[src/rtl/bus_arbiter_pkg.sv]
// Shared constants for the fetch/data memory-port arbiter: FSM state
// encoding, last-grant encoding and the word access format code.
package bus_arbiter_pkg;

  typedef enum logic [1:0] {
    ST_IDLE        = 2'd0,
    ST_SERVE_FETCH = 2'd1,
    ST_SERVE_DATA  = 2'd2
  } state_e;

  typedef enum logic {
    GRANT_FETCH = 1'b0,
    GRANT_DATA  = 1'b1
  } grant_e;

  localparam logic [2:0] FORMAT_WORD = 3'b010;

endpackage

[src/rtl/bus_arbiter.sv]
// Two-requester arbiter (instruction fetch + data load/store) onto one
// shared memory port. Ties are broken round-robin; the winning request is
// latched so the memory port never follows live requester inputs.
module bus_arbiter
  import bus_arbiter_pkg::*;
#(
  parameter int ADDR_WIDTH = 32,
  parameter int DATA_WIDTH = 32
) (
  input  logic                  i_clk,
  input  logic                  i_rst_n,
  input  logic                  i_fetch_request,
  input  logic [ADDR_WIDTH-1:0] i_fetch_address,
  output logic                  o_fetch_ready,
  output logic [DATA_WIDTH-1:0] o_fetch_read_data,
  input  logic                  i_data_request,
  input  logic                  i_data_write,
  input  logic [ADDR_WIDTH-1:0] i_data_address,
  input  logic [DATA_WIDTH-1:0] i_data_write_data,
  input  logic [2:0]            i_data_format,
  output logic                  o_data_ready,
  output logic [DATA_WIDTH-1:0] o_data_read_data,
  output logic                  o_mem_request,
  output logic                  o_mem_write,
  output logic [ADDR_WIDTH-1:0] o_mem_address,
  output logic [DATA_WIDTH-1:0] o_mem_write_data,
  output logic [2:0]            o_mem_format,
  input  logic                  i_mem_ready,
  input  logic [DATA_WIDTH-1:0] i_mem_read_data
);

  state_e                  r_state;
  state_e                  w_state_next;
  grant_e                  r_last_grant;
  logic                    w_grant_fetch;
  logic                    w_grant_data;
  logic                    r_write;
  logic [ADDR_WIDTH-1:0]   r_address;
  logic [DATA_WIDTH-1:0]   r_write_data;
  logic [2:0]              r_format;

  // State register and round-robin history; last_grant starts at FETCH so data wins the first tie
  always_ff @(posedge i_clk or negedge i_rst_n) begin
    if (!i_rst_n) begin
      r_state      <= ST_IDLE;
      r_last_grant <= GRANT_FETCH;
    end else begin
      r_state <= w_state_next;
      if (w_grant_data)
        r_last_grant <= GRANT_DATA;
      else if (w_grant_fetch)
        r_last_grant <= GRANT_FETCH;
    end
  end

  // Next-state logic: grant from IDLE, hold while memory stalls, return on mem_ready
  always_comb begin
    w_state_next  = r_state;
    w_grant_fetch = 1'b0;
    w_grant_data  = 1'b0;
    case (r_state)
      ST_IDLE: begin
        w_grant_fetch = i_fetch_request && (!i_data_request || (r_last_grant == GRANT_DATA));
        w_grant_data  = i_data_request && (!i_fetch_request || (r_last_grant == GRANT_FETCH));
        if (w_grant_fetch)
          w_state_next = ST_SERVE_FETCH;
        else if (w_grant_data)
          w_state_next = ST_SERVE_DATA;
      end
      ST_SERVE_FETCH, ST_SERVE_DATA: begin
        if (i_mem_ready)
          w_state_next = ST_IDLE;
      end
      default: w_state_next = ST_IDLE;
    endcase
  end

  // Capture the granted request; fetches are always word reads
  always_ff @(posedge i_clk or negedge i_rst_n) begin
    if (!i_rst_n) begin
      r_write      <= 1'b0;
      r_address    <= '0;
      r_write_data <= '0;
      r_format     <= '0;
    end else if (w_grant_fetch) begin
      r_write      <= 1'b0;
      r_address    <= i_fetch_address;
      r_write_data <= '0;
      r_format     <= FORMAT_WORD;
    end else if (w_grant_data) begin
      r_write      <= i_data_write;
      r_address    <= i_data_address;
      r_write_data <= i_data_write_data;
      r_format     <= i_data_format;
    end
  end

  // Output mux: memory port from latched registers, ready/read data only for the served requester
  always_comb begin
    o_mem_request     = (r_state != ST_IDLE);
    o_mem_write       = r_write;
    o_mem_address     = r_address;
    o_mem_write_data  = r_write_data;
    o_mem_format      = r_format;
    o_fetch_ready     = (r_state == ST_SERVE_FETCH) && i_mem_ready;
    o_data_ready      = (r_state == ST_SERVE_DATA) && i_mem_ready;
    o_fetch_read_data = o_fetch_ready ? i_mem_read_data : '0;
    o_data_read_data  = o_data_ready ? i_mem_read_data : '0;
  end

endmodule

[config.mk]
export PLATFORM = ihp-sg13g2
export DESIGN_NAME = bus_arbiter
export DESIGN_NICKNAME = d
export VERILOG_FILES = /design/src/rtl/bus_arbiter_pkg.sv /design/src/rtl/bus_arbiter.sv
export SDC_FILE = /design/constraint.sdc
export NUM_CORES = 1
export LEC_CHECK = 0
export BUFFER_PORTS_ARGS = -buffer_cell sg13g2_buf_2
export CELL_PAD_IN_SITES_DETAIL_PLACEMENT = 2
export CELL_PAD_IN_SITES_GLOBAL_PLACEMENT = 2
export CORE_ASPECT_RATIO = 1.25
export CORE_MARGIN = 22
export CORE_UTILIZATION = 26
export DETAILED_ROUTE_END_ITERATION = 6
export GPL_TIMING_DRIVEN = 0
export PLACE_DENSITY = 0.87
export REMOVE_ABC_BUFFERS = 1
export SETUP_SLACK_MARGIN = 0.15
export SLEW_MARGIN = 15
export SYNTH_ARGS = -nofsm -noshare
export SYNTH_HDL_FRONTEND = slang
export SYNTH_SLANG_ARGS = --single-unit
export TNS_END_PERCENT = 30
[constraint.sdc]
create_clock -name i_clk -period 1.15 [get_ports i_clk]
set_clock_uncertainty 0.05 [all_clocks]
set_input_delay 0.115 -clock i_clk [delete_from_list [all_inputs] [get_ports i_clk]]
set_output_delay 0.115 -clock i_clk [all_outputs]
set_load 0.02 [all_outputs]
[ihp-sg13g2_excerpts/config.mk]
# Some lines of ihp-sg13g2/config.mk
# A value set with ?= is a default, which the design's own settings replace.
export DONT_USE_CELLS += \
sg13g2_lgcp_1 \
sg13g2_sighold \
sg13g2_slgcp_1 \
sg13g2_dfrbp_2
export IO_PLACER_V ?= Metal2
export IO_PLACER_H ?= Metal3
export MIN_ROUTING_LAYER    ?= Metal2
export MAX_ROUTING_LAYER    ?= Metal5
[ihp-sg13g2_excerpts/tech.lef]
# Some lines of ihp-sg13g2/lef/sg13g2_tech.lef
LAYER Metal1
  TYPE ROUTING ;
  DIRECTION HORIZONTAL ;
  PITCH 0.42 ;
  WIDTH 0.16 ;
END Metal1
LAYER Metal2
  TYPE ROUTING ;
  DIRECTION VERTICAL ;
  PITCH 0.48 ;
  WIDTH 0.20 ;
END Metal2
LAYER Metal3
  TYPE ROUTING ;
  DIRECTION HORIZONTAL ;
  PITCH 0.42 ;
  WIDTH 0.20 ;
END Metal3
LAYER Metal4
  TYPE ROUTING ;
  DIRECTION VERTICAL ;
  PITCH 0.48 ;
  WIDTH 0.20 ;
END Metal4
LAYER Metal5
  TYPE ROUTING ;
  DIRECTION HORIZONTAL ;
  PITCH 0.42 ;
  WIDTH 0.20 ;
END Metal5
# Some lines of ihp-sg13g2/lef/sg13g2_stdcell.lef
SITE CoreSite
  CLASS CORE ;
  SIZE 0.48 BY 3.78 ;
END CoreSite
[ihp-sg13g2_excerpts/setRC.tcl]
# Some lines of ihp-sg13g2/setRC.tcl
# kohm/um and pF/um, for estimates until the routed wires are extracted.
set_layer_rc -layer Metal2 -resistance 2.53519E-03 -capacitance 1.69121E-04
set_layer_rc -layer Metal3 -resistance 1.54329E-03 -capacitance 1.82832E-04
set_layer_rc -layer Metal4 -resistance 6.31424E-04 -capacitance 1.66454E-04
set_layer_rc -layer Metal5 -resistance 6.84051E-04 -capacitance 8.57431E-05
set_wire_rc -signal -resistance 2.07259E-03 -capacitance 1.73072E-04
set_wire_rc -clock -resistance 2.48603E-03 -capacitance 1.44812E-04
[ihp-sg13g2_excerpts/cells.lib]
/* An excerpt, not the whole library; the values are those that the flow read. Cells: for some kinds
   of gate, the type with the most total area after synthesis. Some cells of the worst setup path
   after synthesis are included. Delay tables are given for some arcs of that path, cut to the rows
   and columns near its slews and loads. Of an arc's conditions, only those that set its delay on
   the path are kept. Everything else is left out. */
/* ihp-sg13g2/lib/sg13g2_stdcell_typ_1p20V_25C.lib */
library (sg13g2_stdcell_typ_1p20V_25C) {
  delay_model : table_lookup;
  capacitive_load_unit (1,pf);
  leakage_power_unit : "1pW";
  time_unit : "1ns";
  voltage_unit : "1V";
  nom_temperature : 25;
  nom_voltage : 1.2;
  operating_conditions (sg13g2_stdcell_typ_1p20V_25C) {
    process : 1;
    temperature : 25;
    voltage : 1.2;
  }
  lu_table_template (TIMING_DELAY_7x7ds1) {
    variable_1 : input_net_transition;
    variable_2 : total_output_net_capacitance;
  }
  cell (sg13g2_and2_1) {
    area : 9.072;
    cell_leakage_power : 137.61;
    pin (X) {
      direction : "output";
      function : "(A*B)";
    }
    pin (A) {
      direction : "input";
      capacitance : 0.00254256;
    }
    pin (B) {
      direction : "input";
      capacitance : 0.00253612;
    }
  }
  cell (sg13g2_buf_4) {
    area : 14.5152;
    pin (X) {
      direction : "output";
      function : "A";
      timing () {
        related_pin : "A";
        timing_sense : positive_unate;
        timing_type : combinational;
        cell_rise (TIMING_DELAY_7x7ds1) {
          index_1 ("0.0186, 0.0966");
          index_2 ("0.001, 0.0936");
          values ( \
            "0.0708627, 0.146472", \
            "0.112562, 0.189354" \
          );
        }
      }
    }
    pin (A) {
      direction : "input";
      capacitance : 0.00370215;
    }
  }
  cell (sg13g2_dfrbpq_1) {
    area : 48.9888;
    cell_leakage_power : 510.516;
    pin (Q) {
      direction : "output";
      function : "IQ";
      timing () {
        related_pin : "CLK";
        timing_sense : non_unate;
        timing_type : rising_edge;
        cell_rise (TIMING_DELAY_7x7ds1) {
          index_1 ("0.0186, 0.0966, 0.174");
          index_2 ("0.001, 0.0234");
          values ( \
            "0.156312, 0.221556", \
            "0.193883, 0.259702", \
            "0.219552, 0.28525" \
          );
        }
      }
    }
    pin (CLK) {
      direction : "input";
      capacitance : 0.00276968;
    }
    pin (D) {
      direction : "input";
      capacitance : 0.00141962;
    }
    pin (RESET_B) {
      direction : "input";
      capacitance : 0.00508666;
    }
    ff (IQ,IQN) {
      clear : "RESET_B'";
      clocked_on : "CLK";
      next_state : "D";
    }
  }
  cell (sg13g2_mux2_1) {
    area : 18.144;
    cell_leakage_power : 246.339;
    pin (X) {
      direction : "output";
      function : "(!S*A0)+(S*A1)";
      timing () {
        related_pin : "S";
        timing_sense : negative_unate;
        timing_type : combinational;
        when : "(A0 * !A1)";
        cell_fall (TIMING_DELAY_7x7ds1) {
          index_1 ("0.0186, 0.0966");
          index_2 ("0.001, 0.0234");
          values ( \
            "0.138607, 0.204684", \
            "0.171992, 0.237997" \
          );
        }
      }
    }
    pin (A0) {
      direction : "input";
      capacitance : 0.00278055;
    }
    pin (A1) {
      direction : "input";
      capacitance : 0.00288461;
    }
    pin (S) {
      direction : "input";
      capacitance : 0.00505031;
    }
  }
  cell (sg13g2_nand3_1) {
    area : 9.072;
    pin (Y) {
      direction : "output";
      function : "!(A*B*C)";
      timing () {
        related_pin : "B";
        timing_sense : negative_unate;
        timing_type : combinational;
        cell_rise (TIMING_DELAY_7x7ds1) {
          index_1 ("0.0186, 0.0966");
          index_2 ("0.001, 0.0234");
          values ( \
            "0.0295372, 0.0930953", \
            "0.057047, 0.136423" \
          );
        }
      }
    }
    pin (A) {
      direction : "input";
      capacitance : 0.00287977;
    }
    pin (B) {
      direction : "input";
      capacitance : 0.00300949;
    }
    pin (C) {
      direction : "input";
      capacitance : 0.00297917;
    }
  }
  cell (sg13g2_nor2_2) {
    area : 10.8864;
    pin (Y) {
      direction : "output";
      function : "!(A+B)";
      timing () {
        related_pin : "A";
        timing_sense : negative_unate;
        timing_type : combinational;
        cell_fall (TIMING_DELAY_7x7ds1) {
          index_1 ("0.0186, 0.0966, 0.174");
          index_2 ("0.001, 0.0234");
          values ( \
            "0.0236448, 0.0508169", \
            "0.0488899, 0.091966", \
            "0.0630889, 0.119788" \
          );
        }
      }
    }
    pin (A) {
      direction : "input";
      capacitance : 0.00580332;
    }
    pin (B) {
      direction : "input";
      capacitance : 0.00560432;
    }
  }
  cell (sg13g2_o21ai_1) {
    area : 9.072;
    cell_leakage_power : 126.64;
    pin (Y) {
      direction : "output";
      function : "!((A1+A2)*B1)";
    }
    pin (A1) {
      direction : "input";
      capacitance : 0.00337155;
    }
    pin (A2) {
      direction : "input";
      capacitance : 0.0033406;
    }
    pin (B1) {
      direction : "input";
      capacitance : 0.00320963;
    }
  }
}
# Use of the excerpt's cells after synthesis
[synth_cells_by_type]
columns = ["lib_cell", "n", "total_area_um2"]
rows = [
  ["dfrbpq_1", 71, 3478.2],
  ["mux2_1", 64, 1161.2],
  ["and2_1", 64, 580.6],
  ["o21ai_1", 36, 326.6],
  ["buf_4", 4, 58.1],
  ["nand3_1", 3, 27.2],
  ["nor2_2", 1, 10.9],
  ["types not in the excerpt (11)", 106, 798.3],
  ["all cells", 349, 6441.1],
]

# Slew, load and delay along the worst setup path after synthesis
# OpenSTA, ideal clock, no wires.
[synth_launch]
path_type = "reg2reg"
launch_clock_arrival_ns = 0.0000
[synth_arcs]
columns = ["lib_cell", "pins", "edges", "input_transition_ns", "fanout", "load_cap_pF", "cell_delay_ns"]
rows = [
  ["dfrbpq_1", "CLK -> Q", "rise -> rise", 0.0000, 6, 0.0221, 0.2087],
  ["nor2_2", "A -> Y", "rise -> fall", 0.0982, 4, 0.0117, 0.0700],
  ["nand3_1", "B -> Y", "fall -> rise", 0.0446, 1, 0.0039, 0.0475],
  ["buf_4", "A -> X", "rise -> rise", 0.0412, 6, 0.0269, 0.1042],
  ["buf_4", "A -> X", "rise -> rise", 0.0445, 10, 0.0460, 0.1217],
  ["buf_4", "A -> X", "rise -> rise", 0.0625, 10, 0.0394, 0.1260],
  ["mux2_1", "S -> X", "rise -> fall", 0.0569, 1, 0.0014, 0.1563],
]
[synth_path_end]
arrival_time_ns = 0.8344
required_ns = 0.9782
slack_ns = 0.1439

==> summary.md <==
| Metric | Value |
|---|---|
| Status | finished with violations |
| Failing checks | fanout limit, setup timing |
| Data arrival, critical path | 1170 ps |
| # diodes | 0 |
| CP max stage cell | dfrbpq_2 |
| CTS Root Cell | buf_8 |
| Critical path type | flop to output port |
| Cell count after synthesis | 349 |
| Tapcells | 0 |
| Top_reg_cell synth | dfrbpq_1 |
| DRT iter0 DRCs | between 200 and 250 |
| Sum Neg Setup Slack | -9110 ps |
| Total power | ~0.015 W |
| Die Footprint | 40600 sq um |
| Ys Warns | 1 |
| Mapped Avg Cell Area | 18.5 sq um |
| Placeable Area | ~24000 sq um |
| Buffers on Ports | roughly 270 |
| Slowest Stage Delay on Critical Path | 220 ps |
| Total Routed Length | 33900 um |
| Max-fanout violation count | 1 |
| Clk sinks | 71 |
| Slew @ Worst Pin | 277 ps |
| Most frequent cell on the critical path | buf_8 |
| Placed cells | 641 |
| Final hold viol count | 0 |
| Mapped Area | 6440 sq um |
| Die width | between 150 and 200 um |
| Via density | roughly 5.6 |
| DRC | 0 |
| Max-Cap Viols | 0 |
| Final core utilization | approximately 53% |
| Clk slew on worst S/H paths | 30 ps |
| DR WL Metal4 | 927 um |
| Die Ht | approximately 220 um |
| WL/cell | between 40 and 50 um |
| All-layer global routing usage | 10.3% |
| Synth area leaders | dfrbpq_1, mux2_1, and2_1 |
| IO Count | approximately 270 |
| Cell family with most CP delay | buffers and inverters |
| Final WS setup | -183 ps |
| Gp weighted congestion | ~0.63 |
| Final Net Count | 906 |
| Post-synth top area share | 54.0% |
| Post-route minimum period | 1330 ps |
| Layout area overhead | 101% |
| PwrDens | 1140 nW/um^2 |
| Antenna-violating nets left | 0 |
| CTS Buf Count | 17 |
| RSZ-0062 raised after global routing | true |
| Metal2 WL | ~20000 um |
| F_max | roughly 750 MHz |
| Initial core utilization | 26.3% |
| Number of global-route vias before repair | 4590 |
| FP Rows | 46 |
| Final setup vio count | 101 |
| Period utilisation layout | 116% |
| Required time of the critical path | a little under 1000 ps |
| Worst skew pair latency | 290 ps |
| Hold WC Path Type | input pin to flop |
| Critical-path cell list | inv_4 > nor3_2 > buf_8 > buf_8 > and2_1 > buf_8 |
| #FFs+latches synth | 71 |
| CTS tree | built |
| Initial antenna violation count | 0 |
| Vias post-DR | 4326 |
| VDD IR max | 21.1 mV |
| Layout Cells excl Fill | 776 |
| Routed wl Metal3 | approximately 13000 um |
| Setup crit start kind | flop |
| Post-synthesis sequential area ratio | 54.0% |
| First-pass GRT wire length | roughly 44000 um |
| H-tree depth | 4 |
| Gr ovfl total | 0 |
| TritonRoute pass-1 iters | 4 |
| Largest net degree at the start of global routing | 17 |
| Commonest cells in the netlist | dfrbpq_1, and2_1, mux2_1 |
| Layout cell share with drive strength beyond 1 | 48.3% |
| CP max FO | 8 |
| Post-synth cell types | 18 |
| CP Capture Type | output port |
| LEAKAGE | 877 nW |
| Clock tree buffer depth | 2 |
| Worst hold margin | 59.0 ps |
| Post-DP HPWL | between 20000 and 25000 um |
| Yosys top cell by area | dfrbpq_1 |
| Rel. slew slack | about nine tenths |
| Buf+Inv Stages, Crit Path | 4 |
| Pins Over Slew Limit | 0 |
| Most numerous cell in the Yosys netlist | dfrbpq_1 |
-- report_power, final --
part           total, W  switching, W  internal (W)
clock           0.00304      0.000942       0.00210
sequential      0.00526      0.000440       0.00482
combinational   0.00646       0.00296       0.00350
total            0.0148       0.00434        0.0104
-- state kept, by name, indices dropped and copies added, names as in the netlist --
signal            count
o_mem_write           1
o_mem_write_data     32
o_mem_address        32
r_state               2
o_mem_format          3
r_last_grant          1
-- layer usage --
layer	part of all wire, %	GRT usage (%)	vias up
Metal5	0	0	-
Metal4	2.7	0.0998	0
Metal3	38	14.0	83
Metal2	59	28.9	2209
Metal1	-	-	2034
-- cell type report --
type                    instances  area, sq um
clock inverters                 9         49.0
flip-flops and latches         71         3480
repair buffers                424         5870
fillers                      1439        11500
multi-input cells             216         2540
clock buffers                  17          749
inverters                      39          223
-- stage by stage --
step | setup slack [ps] | instance area, sq um
2_1_floorplan | -1530 | 6170
4_1_cts | -119 | 12200
3_5_place_dp | -429 | 8950
3_3_place_gp | -2620 | 8630
5_1_grt | -236 | 12900
6_report | -183 | 12900
-- repair_timing --
item | in CTS | in global routing
pin swaps | 39 | 22
setup buffers | 18 | 21
gates resized for setup | 128 | 79
endpoints found under the hold margin | 70 | 0
hold buffers | 70 | 0
setup endpoints to repair | 135 | 136
-- worst reg2reg max path, stage by stage, from the launching register on --
cell and delay (ps):
dfrbpq_2 210, nor2_2 120, nand3_1 130, buf_2 120, buf_8 90, buf_16 80, buf_8 70, mux2_1 120
mux2_1 110
-- logic make-up (layout without fill, tap and decap cells) --
group / Yosys count / count (layout) / synth area share [%]
and+or+nand+nor: 113 / 113 / 15.0
AOI/OAI and AO/OA: 39 / 39 / 5.49
muxes: 64 / 64 / 18.0
buffers and inverters: 62 / 489 / 7.46
DFF: 71 / 71 / 54.0
-- final timing paths --
kind / end / start / cells after the start / slack, ps
worst max-delay path: o_data_read_data[16] / r_state[1]$_DFFE_PN0P_ / 6 / -180
worst min-delay path: o_mem_address[23]$_DFFE_PN0P_ / i_fetch_address[23] / 3 / 60
worst max register to register: o_mem_address[3]$_DFFE_PN0P_ / r_state[0]$_DFFE_PN0P_ / 8 / -70
worst min register to register: o_mem_write_data[11]$_DFFE_PN0P_ / o_mem_write_data[11]$_DFFE_PN0P_ / 2 / 230
max in group asynchronous: o_mem_address[18]$_DFFE_PN0P_ / i_rst_n / 4 / 260
min in group asynchronous: r_state[0]$_DFFE_PN0P_ / i_rst_n / 2 / 140
-- layout by cell type (no fill, tap or decap), types with 2 or more instances in the layout --
| master | count |
|---|---|
| a21oi_1 | 2 |
| and2_1 | 37 |
| and2_2 | 27 |
| buf_1 | 32 |
| buf_16 | 32 |
| buf_2 | 233 |
| buf_4 | 7 |
| buf_8 | 67 |
| dfrbpq_1 | 69 |
| dfrbpq_2 | 2 |
| dlygate4sd3_1 | 70 |
| inv_1 | 46 |
| inv_4 | 2 |
| mux2_1 | 64 |
| nand2_1 | 40 |
| nand3_1 | 3 |
| nor2_2 | 2 |
| o21ai_1 | 36 |
(Power assumes the default switching activity.)
